==> src/rtl/g06_sha256_sequencer.sv <==
// Avalon-MM controlled sequencer for the g06 SHA-256 compression datapath:
// message loading, IV/working-register load, 64 rounds and hash accumulation.
module g06_sha256_sequencer #(
  parameter int ROUNDS = 64,
  parameter int CNT_W  = 16
) (
  input  logic        clk_clk,
  input  logic        reset_reset_n,
  input  logic [4:0]  avs_address,
  input  logic        avs_write,
  input  logic [31:0] avs_writedata,
  input  logic        avs_read,
  output logic [31:0] avs_readdata,
  output logic        msg_wr_en,
  output logic [3:0]  msg_wr_idx,
  output logic [31:0] msg_wr_data,
  output logic        dp_init_h,
  output logic        dp_load_work,
  output logic        dp_round_en,
  output logic [5:0]  dp_round_idx,
  output logic        dp_accum,
  output logic [2:0]  dp_hash_sel,
  input  logic [31:0] dp_hash_word,
  output logic        busy
);

  // state | meaning
  // IDLE  | waiting for a CTRL start/init write; MSG writes accepted
  // IV    | one-cycle pulse loading H0..H7 with the SHA-256 IV
  // LOAD  | one-cycle pulse copying H0..H7 into a..h
  // ROUND | one compression round per cycle, idx 0..ROUNDS-1
  // ACCUM | one-cycle pulse adding a..h into H0..H7
  typedef enum logic [2:0] {IDLE, IV, LOAD, ROUND, ACCUM} state_t;

  state_t           state, state_nxt;
  logic [5:0]       round_cnt;
  logic             start_pend;
  logic             done, err;
  logic [CNT_W-1:0] block_count;
  logic             idle, ctrl_wr, cmd_go, msg_wr, err_set;

  assign idle        = (state == IDLE);
  assign busy        = !idle;
  assign ctrl_wr     = avs_write && (avs_address == 5'd0);
  assign cmd_go      = ctrl_wr && (avs_writedata[0] || avs_writedata[1]);
  assign msg_wr      = avs_write && avs_address[4];
  assign err_set     = !idle && (cmd_go || msg_wr);
  assign dp_hash_sel = avs_address[2:0];

  always_comb begin
    state_nxt    = state;
    dp_init_h    = 1'b0;
    dp_load_work = 1'b0;
    dp_round_en  = 1'b0;
    dp_round_idx = 6'd0;
    dp_accum     = 1'b0;
    case (state)
      IDLE: begin
        if (cmd_go) state_nxt = avs_writedata[1] ? IV : LOAD;
      end
      IV: begin
        dp_init_h = 1'b1;
        state_nxt = start_pend ? LOAD : IDLE;
      end
      LOAD: begin
        dp_load_work = 1'b1;
        state_nxt    = ROUND;
      end
      ROUND: begin
        dp_round_en  = 1'b1;
        dp_round_idx = round_cnt;
        if (round_cnt == 6'(ROUNDS - 1)) state_nxt = ACCUM;
      end
      ACCUM: begin
        dp_accum  = 1'b1;
        state_nxt = IDLE;
      end
      default: state_nxt = IDLE;
    endcase
  end

  always_ff @(posedge clk_clk or negedge reset_reset_n) begin
    if (!reset_reset_n) begin
      state       <= IDLE;
      round_cnt   <= 6'd0;
      start_pend  <= 1'b0;
      done        <= 1'b0;
      err         <= 1'b0;
      block_count <= '0;
    end else begin
      state <= state_nxt;
      if (state == LOAD)       round_cnt <= 6'd0;
      else if (state == ROUND) round_cnt <= round_cnt + 6'd1;
      if (idle && cmd_go) start_pend <= avs_writedata[0];
      if (state == IV)         block_count <= '0;
      else if (state == ACCUM) block_count <= block_count + 1'b1;
      if (state == ACCUM)       done <= 1'b1;
      else if (idle && cmd_go)  done <= 1'b0;
      // a rejected command in the same cycle as a clear leaves err set
      if (err_set)                         err <= 1'b1;
      else if (ctrl_wr && avs_writedata[2]) err <= 1'b0;
    end
  end

  always_ff @(posedge clk_clk or negedge reset_reset_n) begin
    if (!reset_reset_n) begin
      msg_wr_en   <= 1'b0;
      msg_wr_idx  <= 4'd0;
      msg_wr_data <= 32'd0;
    end else begin
      msg_wr_en <= msg_wr && idle;
      if (msg_wr && idle) begin
        msg_wr_idx  <= avs_address[3:0];
        msg_wr_data <= avs_writedata;
      end
    end
  end

  always_ff @(posedge clk_clk or negedge reset_reset_n) begin
    if (!reset_reset_n) begin
      avs_readdata <= 32'd0;
    end else if (avs_read) begin
      if (avs_address == 5'd0)           avs_readdata <= {29'd0, err, done, busy};
      else if (avs_address == 5'd1)      avs_readdata <= 32'(block_count);
      else if (avs_address[4:3] == 2'b01) avs_readdata <= dp_hash_word;
      else                               avs_readdata <= 32'd0;
    end
  end

endmodule

==> config.mk <==
export PLATFORM = asap7
export DESIGN_NAME = g06_sha256_sequencer
export DESIGN_NICKNAME = d
export VERILOG_FILES = /design/src/rtl/g06_sha256_sequencer.sv
export SDC_FILE = /design/constraint.sdc
export NUM_CORES = 1
export LEC_CHECK = 0
export BUFFER_PORTS_ARGS = -buffer_cell BUFx2_ASAP7_75t_R
export CORE_MARGIN = 1
export CORE_UTILIZATION = 45
export CORNER = BC
export DETAILED_ROUTE_END_ITERATION = 12
export GPL_ROUTABILITY_DRIVEN = 0
export PLACE_DENSITY = 0.79
export SYNTH_ARGS = -nofsm -noshare
export SYNTH_HDL_FRONTEND = slang
export SYNTH_SLANG_ARGS = --single-unit
==> constraint.sdc <==
# times in ps, capacitances in fF
create_clock -name clk_clk -period 170 [get_ports clk_clk]
set_input_delay 34 -clock clk_clk [delete_from_list [all_inputs] [get_ports clk_clk]]
set_output_delay 34 -clock clk_clk [all_outputs]
set_load 1 [all_outputs]
Yosys cells after proc, flatten, opt, wreduce, memory -nomap -nowiden
Cells that the tools add are included.
- input port bits: 73
- memories kept: 0
- flip-flop bits (word level): 97
- ROM bits: 0
- output and inout port bits: 83
- RAM bits: 0
- bits in latches: 0
- word-level logic and storage cells: 59
- eq/ne operators: 9
- reduce and logical (&&, ||, !) cells: 17
- bitwise logic cells: 0
- shift-type cells: 0
- divide/modulo/power cells: 0
- $lt $le $gt $ge: 0
- mux-type cells: 21
- multipliers: 0
- add/sub/neg operators: 2
- operators by type and width (cell ; number):
    $mux W32 ; 3
    $mux W16 ; 2
    $mux W6 ; 3
    $add A16 B1 Y16 const B ; 1
    $pmux W3 S4 ; 1
    $mux W1 ; 8
    $reduce_bool A2 Y1 ; 4
    $logic_and A1 B1 Y1 ; 7
    $add A6 B1 Y6 const B ; 1
    $eq A3 B2 Y1 const B ; 2
    $eq A6 B6 Y1 const B ; 1
    $mux W3 ; 2
    $eq A5 B1 Y1 const B ; 1
    $logic_not A5 Y1 ; 1
    $mux W2 ; 2
    $eq A3 B1 Y1 const B ; 1
    $eq A3 B3 Y1 const B ; 1
    $logic_not A3 Y1 ; 1
    $eq A2 B1 Y1 const B ; 1
    $logic_or A1 B1 Y1 ; 2
    $ne A2 B1 Y1 const B ; 1
    $ne A2 B2 Y1 const B ; 1
    $reduce_and A2 Y1 ; 1
    $logic_not A1 Y1 ; 1

Longest topological paths before layout
Gate-level depths: netlist of run 1.
- word-level depth: 6
- depth in mapped cells: 7
- depth with buffers taken out: 5

Least setup slack after synthesis of run 1
No wires, ideal clock.
- path type: reg2reg
- from: register block_count[4]
- to: register block_count[13]
- clock period less this slack: 185.1 ps
- arrival time: 179.9 ps
- buffers on the path: 1
- setup time: 5.2 ps
- stages on the path, launching flop included: 6
- path slack: -15.1 ps
- data required time: 164.8 ps
- cell sequence: DFFASRHQNx1 -> OR5x1 -> OR4x1 -> BUFx6f -> OR4x1 -> AO21x2
- cells in the longest elaborated chain, start to end: 3
- RTL lines (element ; line ; RTL):
    start, declared ; 39 ; logic [CNT_W-1:0] block_count;
    start signal, assigned ; 96 ; else if (state == ACCUM) block_count <= block_count + 1'b1;
    $add A16 B1 Y16 ; 96 ;
    $mux W16 ; 96 ;
    $mux W16 ; 95 ; if (state == IV) block_count <= '0;
No other way between the ends. The select of a mux whose other input is x is not followed.
A chain may end at the register's enable or synchronous reset.

Final worst setup path of run 1
- from: register state[0]
- to: output port dp_round_idx[5]
- cells in the longest elaborated chain, start to end: 2
- RTL lines (element ; line ; RTL):
    start, declared ; 35 ; state_t state, state_nxt;
    start signal, assigned ; 91 ; state <= state_nxt;
    $eq A3 B2 Y1 ; 57 ; case (state)
    $mux W6 ; 57 ;
    end, declared ; 20 ; output logic [5:0] dp_round_idx,
No other way between the ends.

==> run metrics, run 1 <==
combinational cell fraction of total power=45.1%; CTS Root Cell=BUFx4; arrival time of data at the critical path endpoint=190 ps; Final Non-Filler Cells=917; reg2reg setup slack=-39 ps; setup-violating endpoint count in the final report=63; Tightest Hold Check Type=input pin to asynchronous set/reset pin; final worst path period share=132%; setup slack at placement=-6.90 ps; classification of the worst setup path=flip-flop to primary output; max incr delay on CP=52 ps; total number of H-tree levels=3; compound-cell area share of the yosys netlist=20.2%; Buffers on Ports=155; number of cells after detailed placement=850; syn_area_per_cell=0.142 um2; final routed wire length divided by cell count=1.85 um; Synth Register Bits=97; peak supply drop=9.14 mV; iteration-0 DRC count of the detailed router=218; Placeable Area=150 um2; post-synth top area cell=DFFASRHQNx1; Simple-Gate Fraction of Synth Area=16.7%; setup repair after global routing missed its margin=true; share of layout cells above drive strength 1=40.4%; Cell Area, Synth=69.7 um2; Detailed Place HPWL=1270 um; Post-synth top flop=DFFASRHQNx1; via count of the first global-routing pass=5,567; post-detailed-route count of antenna-violating nets=0; height of the die=14.4 um; Residual DRC=0; row count=45; fraction of power spent switching nets=35.2%; Final Hold Violating Endpoints=0; most used standard cells in the synthesized netlist=INVx1, DFFASRHQNx1, AO21x1; worst-case hold slack=1.50 ps; combinational family with the most area after synthesis=compound AO/OA/AOI/OAI gates; I/O pin cnt=156; largest net degree at the start of global routing=33; proportion of synthesized flip-flops having asynchronous set or reset=100%; Crit Reg-Reg Startpoint=state[0]; Post-Route Utilization=64.7%; total global routing overflow=0; die area=209 um2; clock network fraction of total power=17.9%; diode count=0; power per standard cell area=30,900 nW/um2; critical-path cell list=BUFx6f > OR3x1 > INVx2 > AND2x2 > BUFx3; transition at the pin with the smallest max-transition slack=66.5 ps; endpoint of the most critical register-to-register path=block_count[13]; initial cell density of the core=46.4%; Worst EP required=136 ps; most frequent cell after synthesis=INVx1; fraction of power consumed by sequential logic=37.0%; Post-DP Area=90.1 um2; slowest stage cell, crit path=DFFASRHQNx1; final critical-path required period=224 ps; Slew HR=79.2%; Setup TNS Final=-1272 ps; total via count after detailed routing=5,838; net count reported at finish=895; CTS Buf Count=9; violated checks=setup timing; cell internal pwr=1.95 mW; category of the worst setup path launch point=flip-flop; Static Leakage=47.9 nW; worst-path fanout max=8; final setup margin=-53.7 ps; maximum frequency from static timing analysis=4470 MHz; cell area after layout=97.2 um2; capturing element type of the critical path=primary output; fraction of synthesized cell area in xor and xnor cells=0.230%; total design power=3.00 mW; cell depth of the worst flop-to-flop path=8; timing startpoint of the critical path=state[0]; first-pass iteration count of the detailed router=4; number of maximum-capacitance violations=0; synthesized-area fraction occupied by adder cells=0%; total routing usage reported by global routing=9.86%; Area Overhead vs Synth=39.5%; post-synthesis sequential area ratio=52.8%; final max-slew violation count=0; area share of the leading cell type in the synthesized netlist=52.8%; detail-routed via count per cell=6.37; clock tree from TritonCTS=built; chip width=14.4 um; clk slew on worst S/H paths=22 ps; worst clock skew=3.69 ps; net switching power=1.06 mW; global-route wire length before repair=2660 um; deepest clock path buffer count=2; clock latency on the worst-skew pair=49 ps; Warnings, synthesis=1; wire length after detailed routing=1690 um; Synth area leaders=DFFASRHQNx1, AO21x1, NOR2x1, INVx1, AO221x1; result of the run=finished with violations; number of unique standard cell types used by synthesis=34; Syn Inst Count=490; TritonCTS sink count=97
final cells by class:
cell class	count	area, um2
clock buffer	12	1.50
clock inverter	4	0.598
fill	724	53.0
inverter	103	4.61
multi-input combinational	260	26.1
sequential	97	36.8
tap	90	2.62
tie	97	4.24
timing repair buffer	254	20.8
cell families (layout without fill, tap and decap cells):
family	after synthesis	count (layout)
AO/OA/AOI/OAI	132	132
AND/OR/NAND/NOR	127	127
other	1	97
XOR/XNOR	1	1
flip-flops	97	97
buffers and inverters	132	373
critical path: cells and delay by family, from the launching register on:
family / cells / cell delay, ps
simple gates: 2 / 41
flops: 1 / 52
buf+inv: 3 / 45
how the worst max path moves through the flow:
stage / end / cells past startpoint
6_report: dp_round_idx[5] / 5
5_1_grt: dp_round_idx[5] / 5
4_1_cts: dp_round_idx[2] / 5
3_5_place_dp: block_count[13] / 4
3_3_place_gp: block_count[13] / 4
2_1_floorplan: block_count[13] / 5
registers in the layout, indices dropped and copies added (netlist names):
register,count
done,1
msg_wr_data,32
round_cnt,6
state,3
avs_readdata,32
msg_wr_en,1
start_pend,1
block_count,16
err,1
msg_wr_idx,4
timing repair:
action	in CTS	in global routing
setup endpoints to repair	23	67
resized for setup	27	14
pin swaps	22	10
setup buffers	14	8
hold endpoints to repair	44	0
hold buffers	35	0
placed cells by master, fill, tap and decap left out, types with 7 or more instances in the layout:
cell type,n
AND3x1,24
NOR2x1,54
NAND2x1,7
OR4x1,7
DFFASRHQNx1,97
BUFx2,181
OA211x2,9
AND2x2,11
BUFx6f,17
AO221x1,16
OA21x2,18
INVx1,97
BUFx3,54
AO21x1,67
BUFx4,9
TIEHIx1,97
routing by layer:
| layer | up-vias | GRT usage, % | wire (um) |
|---|---|---|---|
| M1 | 2166 | - | - |
| M2 | 3087 | 20.0 | 537 |
| M3 | 458 | 20.5 | 863 |
| M4 | 123 | 2.62 | 166 |
| M5 | 2 | 5.21 | 125 |
| M6 | 2 | 0 | 0 |
| M7 | - | 0 | 0 |
power by group through the flow:
stage	Combinational (mW)	Clock [mW]	Sequential (mW)
6_report	1.36	0.537	1.11
3_5_place_dp	1.18	0	1.13
3_3_place_gp	1.17	0	1.13
4_1_cts	1.33	0.544	1.11
2_1_floorplan	0.767	0	1.11
5_1_grt	1.42	0.569	1.12
(Power assumes the default switching activity.)
==> run 2, diff against run 1 <==
CAP_MARGIN = 20   (was unset)
CTS_BUF_LIST = BUFx8_ASAP7_75t_R   (was unset)
==> run 2 against run 1 <==
- the flow still finishes with violations (setup timing)
- fmax rose by 4.1%
- clock power rose by 16%
- register-to-register slack improved by 27 ps
- non-clock buffer count fell by 37
- die area did not move
- critical path type unchanged
==> run metrics, run 2 (same netlist as run 1, synthesis figures left out) <==
result of the run=finished with violations; violated checks=setup timing; M3 wire length=824 um (-4.5%); commonest non-fill, non-tap cell in the layout=BUFx2; Post-Route Utilization=63.1% (-1.6 points); worst-case hold slack=3.14 ps (+1.63 ps); diode count=0 (unchanged); capturing element type of the critical path=primary output; Placeable Area=150 um2 (unchanged); CTS Root Cell=BUFx8; most used cells in the layout excluding fill and tap cells=BUFx2, INVx1, DFFASRHQNx1, TIEHIx1, AO21x1; final routed wire length divided by cell count=1.88 um (+1.7%); detail-routed via count per cell=6.45 (+1.3%); peak supply drop=9.84 mV (+7.6%); worst clock skew=2.91 ps (-0.772 ps); CTS Buf Count=9 (unchanged); I/O pin cnt=156 (unchanged); power per standard cell area=31,900 nW/um2 (+3.4%); number of maximum-capacitance violations=0 (unchanged); transition at the pin with the smallest max-transition slack=67.2 ps (+0.679 ps); global-route wire length before repair=2590 um (-2.7%); clock latency on the worst-skew pair=43 ps (-7 ps); largest net degree at the start of global routing=33 (unchanged); total routing usage reported by global routing=9.65% (-0.21 points); wire length after detailed routing=1650 um (-2.4%); via count of the first global-routing pass=5,358 (-3.8%); Tightest Hold Check Type=input pin to flip-flop; Routed M4 length=177 um (+6.6%); clk slew on worst S/H paths=15 ps (-7 ps); setup-violating endpoint count in the final report=63 (unchanged); row count=45 (unchanged); maximum frequency from static timing analysis=4650 MHz (+4.1%); clock tree from TritonCTS=built; Slew HR=79.0% (-0.21 points); final max-slew violation count=0 (unchanged); iteration-0 DRC count of the detailed router=203 (-6.9%); Worst EP required=136 ps (about the same); deepest clock path buffer count=2 (unchanged); Buffers on Ports=155 (unchanged); arrival time of data at the critical path endpoint=181 ps (-9 ps); initial cell density of the core=46.4% (unchanged); Static Leakage=46.6 nW (-2.7%); total global routing overflow=0 (unchanged); total design power=3.03 mW (+0.82%); Regs by FF count=avs_readdata: 32 flops, msg_wr_data: 32 flops, block_count: 16 flops; total number of H-tree levels=3 (unchanged); height of the die=14.4 um (unchanged); die area=209 um2 (unchanged); setup slack at placement=-6.90 ps (unchanged); net count reported at finish=858 (-4.1%); final worst path period share=126% (-5.1 points); TritonCTS sink count=97 (unchanged); Area Overhead vs Synth=36.1%; reg2reg setup slack=-12 ps (+27 ps); classification of the worst setup path=flip-flop to primary output; total routed wire length on the M2 layer=518 um (-3.5%); final setup margin=-44.9 ps (+8.75 ps); share of layout cells above drive strength 1=37.5% (-2.9 points); category of the worst setup path launch point=flip-flop; fraction of M2 tracks used by global routing=19.5% (-0.50 points); M4 GRT Util=2.66% (+0.038 points); chip width=14.4 um (unchanged); worst-path fanout max=8 (unchanged); Detailed Place HPWL=1270 um (unchanged); Residual DRC=0 (unchanged); first-pass iteration count of the detailed router=4 (unchanged); post-detailed-route count of antenna-violating nets=0 (unchanged); total via count after detailed routing=5,678 (-2.7%); setup repair after global routing missed its margin=true; global routing usage on M3=19.9% (-0.67 points); final critical-path required period=215 ps (-8.75 ps); global route hottest layer=M3; Final Hold Violating Endpoints=0 (unchanged)
[run 2: area by class of cell]
type	count	area, um2
sequential	97	36.8
tap	90	2.62
fill	735	55.4
inverter	103	4.61
clock inverter	5	0.656
multi-input combinational	260	26.1
timing repair buffer	217	17.9
tie	97	4.24
clock buffer	11	1.92
[run 2: metal layers]
layer  up-vias  part of all wire, %
M5           4                  8.0
M3         443                   50
M1        2092                    -
M4         121                   11
M6           4                    0
M2        3014                   31
M7           -                    0
[run 2: path summary, 6_finish.rpt]
path / startpoint / end / depth (start not counted)
max: state[0] / dp_round_idx[5] / 5
min: avs_writedata[15] / msg_wr_data[15] / 2
max reg2reg: state[0] / block_count[13] / 6
min reg2reg: err / err / 1
max in group asynchronous: reset_reset_n / avs_readdata[26] / 3
min in group asynchronous: reset_reset_n / msg_wr_data[1] / 2
[run 2: worst max-delay path, stage by stage (launching register included)]
cell and delay (ps):
DFFASRHQNx1 50, BUFx6f 18, OR3x1 25, INVx2 15, AND2x2 17, BUFx3 12
[run 2: timing repair]
action                                  CTS  global route
gates resized for setup                  29             7
hold endpoints to repair                  0             4
hold buffers                              0             1
endpoints found under the setup margin   20            67
gates cloned                              0             1
setup buffers                            13             4
pin swaps                                17             7
[run 2: stage by stage]
stage          cells  setup TNS, ps  area, um2
6_report         880           -796       94.8
5_1_grt          880          -1083       94.8
4_1_cts          879           -728       94.7
3_5_place_dp     850          -22.1       90.1
3_3_place_gp     850          -9.65       90.1
2_1_floorplan    586          -69.7       74.0
[run 2: report_power, final]
group	total, mW	leakage (nW)	switching (mW)	internal [mW]
combinational	1.29	34.0	0.588	0.703
clock	0.622	2.01	0.311	0.312
sequential	1.12	10.6	0.148	0.967
==> run 3, diff against run 2 <==
CORE_MARGIN = unset   (was 1)
MAX_ROUTING_LAYER = M5   (was unset)
==> run 3 against run 2 <==
- the flow still finishes with violations (setup timing)
- sequential cell count unchanged
- sequential power about the same
- cell area up 1.6%
- register-to-register slack worse by 12 ps
- count of clock-buffer cells in the layout down 2
- critical endpoint is now dp_round_idx[2]
==> run metrics, run 3 (same netlist as run 1, synthesis figures left out) <==
result of the run=finished with violations; violated checks=setup timing; final critical-path required period=211 ps (-3.59 ps); peak supply drop=9.19 mV (-6.6%); total routed wire length on the M2 layer=558 um (+7.7%); reg2reg setup slack=-24 ps (-12 ps); setup-violating endpoint count in the final report=58 (-7.9%); maximum frequency from static timing analysis=4730 MHz (+1.7%); iteration-0 DRC count of the detailed router=181 (-11%); worst clock skew=3.67 ps (+0.754 ps); register area=36.8 um2 (unchanged); endpoint of the most critical register-to-register path=block_count[6]; final routed wire length divided by cell count=1.90 um (+1.3%); Worst EP required=136 ps (about the same); arrival time of data at the critical path endpoint=177 ps (-4 ps); most used cells in the layout excluding fill and tap cells=BUFx2, INVx1, DFFASRHQNx1, TIEHIx1, AO21x1; Area Overhead vs Synth=38.2%; transition at the pin with the smallest max-transition slack=71.7 ps (+4.49 ps); Final Non-Filler Cells=886 (+0.68%); Placeable Area=150 um2 (unchanged); Crit Reg-Reg Startpoint=state[0]; post-detailed-route count of antenna-violating nets=0 (unchanged); TritonCTS sink count=97 (unchanged); clock latency on the worst-skew pair=43 ps (about the same); first-pass iteration count of the detailed router=4 (unchanged); classification of the worst setup path=flip-flop to primary output; diode count=0 (unchanged); global-route wire length before repair=2580 um (-0.12%); delay-heaviest family, CP=flip-flops; cell area after layout=96.3 um2 (+1.6%); timing startpoint of the critical path=state[0]; net count reported at finish=864 (+0.70%); endpoint of the worst setup timing path=dp_round_idx[2]; number of maximum-capacitance violations=0 (unchanged); cell depth of the worst flop-to-flop path=8 (+2); category of the worst setup path launch point=flip-flop; detail-routed via count per cell=6.40 (-0.87%); number of cells after detailed placement=849 (-0.12%); Residual DRC=0 (unchanged); I/O pin cnt=156 (unchanged); total via count after detailed routing=5,667 (-0.19%); Multi-input gate area=26.6 um2 (+2.0%); wire length after detailed routing=1690 um (+2.0%); capturing element type of the critical path=primary output; M3 wire length=832 um (+0.97%); power per standard cell area=31,800 nW/um2 (-0.55%); critical-path cell list=BUFx6f > OR3x1 > INVx2 > AND2x2 > BUFx3; row count=45 (unchanged); die area=209 um2 (unchanged); final setup margin=-41.3 ps (+3.59 ps); largest net degree at the start of global routing=33 (unchanged); initial cell density of the core=46.4% (unchanged); deepest clock path buffer count=2 (unchanged); via count of the first global-routing pass=5,341 (-0.32%); max incr delay on CP=47 ps (-3 ps); Final Hold Violating Endpoints=0 (unchanged); crit path buf inv count=3 (unchanged); Detailed Place HPWL=1260 um (-0.92%); Tightest Hold Check Type=input pin to asynchronous set/reset pin; final max-slew violation count=0 (unchanged); total number of H-tree levels=3 (unchanged); worst-path fanout max=7 (-1); Buffers on Ports=155 (unchanged); Regs by FF count=avs_readdata: 32 flops, msg_wr_data: 32 flops, block_count: 16 flops; logic depth of the worst setup path including buffers=5 (unchanged); Post-DP Area=90.0 um2 (about the same); Static Leakage=48.9 nW (+4.9%); setup repair after global routing missed its margin=true; final worst path period share=124% (-2.1 points); share of layout cells above drive strength 1=38.2% (+0.72 points); total global routing overflow=0 (unchanged); CTS Root Cell=BUFx8; chip width=14.4 um (unchanged); clock tree from TritonCTS=built; Routed M4 length=163 um (-7.9%); Slew HR=77.6% (-1.4 points); commonest non-fill, non-tap cell in the layout=BUFx2; number of fillers in the final layout=725 (-1.4%); CTS Buf Count=9 (unchanged); clk slew on worst S/H paths=16 ps (+2 ps); height of the die=14.4 um (unchanged); slowest stage cell, crit path=DFFASRHQNx1; total routing usage reported by global routing=12.5% (+2.8 points)
-- run 3: cell types whose count changed in the layout (fill, tap and decap cells not counted), sizes merged --
cell,before,now
BUF,228,231
INV,107,110
AND3,25,26
CKINVDC,1,0
-- run 3: repair_timing --
action,4_1_cts,5_1_grt
gates cloned,0,6
setup buffers,13,4
pin swaps,17,15
resized for setup,34,24
hold buffers,0,0
setup endpoints to repair,19,63
-- run 3: worst min-delay path by stage --
stage / to / slack [ps] / cells past startpoint
2_1_floorplan: avs_readdata[0] / 17 / 0
3_3_place_gp: err / 39 / 1
3_5_place_dp: err / 39 / 1
4_1_cts: msg_wr_idx[3] / 2 / 1
5_1_grt: msg_wr_data[0] / 0.1 / 1
6_report: msg_wr_data[0] / 0.7 / 1
-- run 3: stage by stage --
stage | setup TNS, ps | setup slack (ps) | util (%) | hold slack (ps) | power (mW)
6_report | -755 | -41.3 | 64.1 | 0.687 | 3.06
5_1_grt | -957 | -46.8 | 64.1 | 0.0976 | 3.17
4_1_cts | -535 | -40.0 | 62.9 | 1.71 | 2.99
3_5_place_dp | -21.9 | -8.19 | 59.9 | 39.0 | 2.31
3_3_place_gp | -9.79 | -5.58 | 59.9 | 38.9 | 2.29
2_1_floorplan | -69.7 | -13.8 | - | 17.1 | 1.87
-- run 3: layout make-up --
class,count,area share [%]
Multi-Input combinational cell,261,27.6
Tap cell,90,2.72
Inverter,103,4.78
Sequential cell,97,38.2
Clock buffer,9,1.63
Clock inverter,7,0.469
Tie cell,97,4.40
Timing Repair Buffer,222,20.2
-- run 3: report_power, final --
group	total, mW	switching, mW	internal, mW
Clock	0.555	0.299	0.256
Combinational	1.39	0.613	0.778
Sequential	1.11	0.147	0.967
-- run 3: layer usage --
layer / GRT usage (%) / up-vias / share of wire [%]
M1: - / 2106 / -
M2: 19.8 / 3027 / 33
M3: 19.5 / 411 / 49
M4: 2.68 / 123 / 9.7
M5: 5.25 / 0 / 7.8
M6: - / 0 / 0
M7: - / - / 0
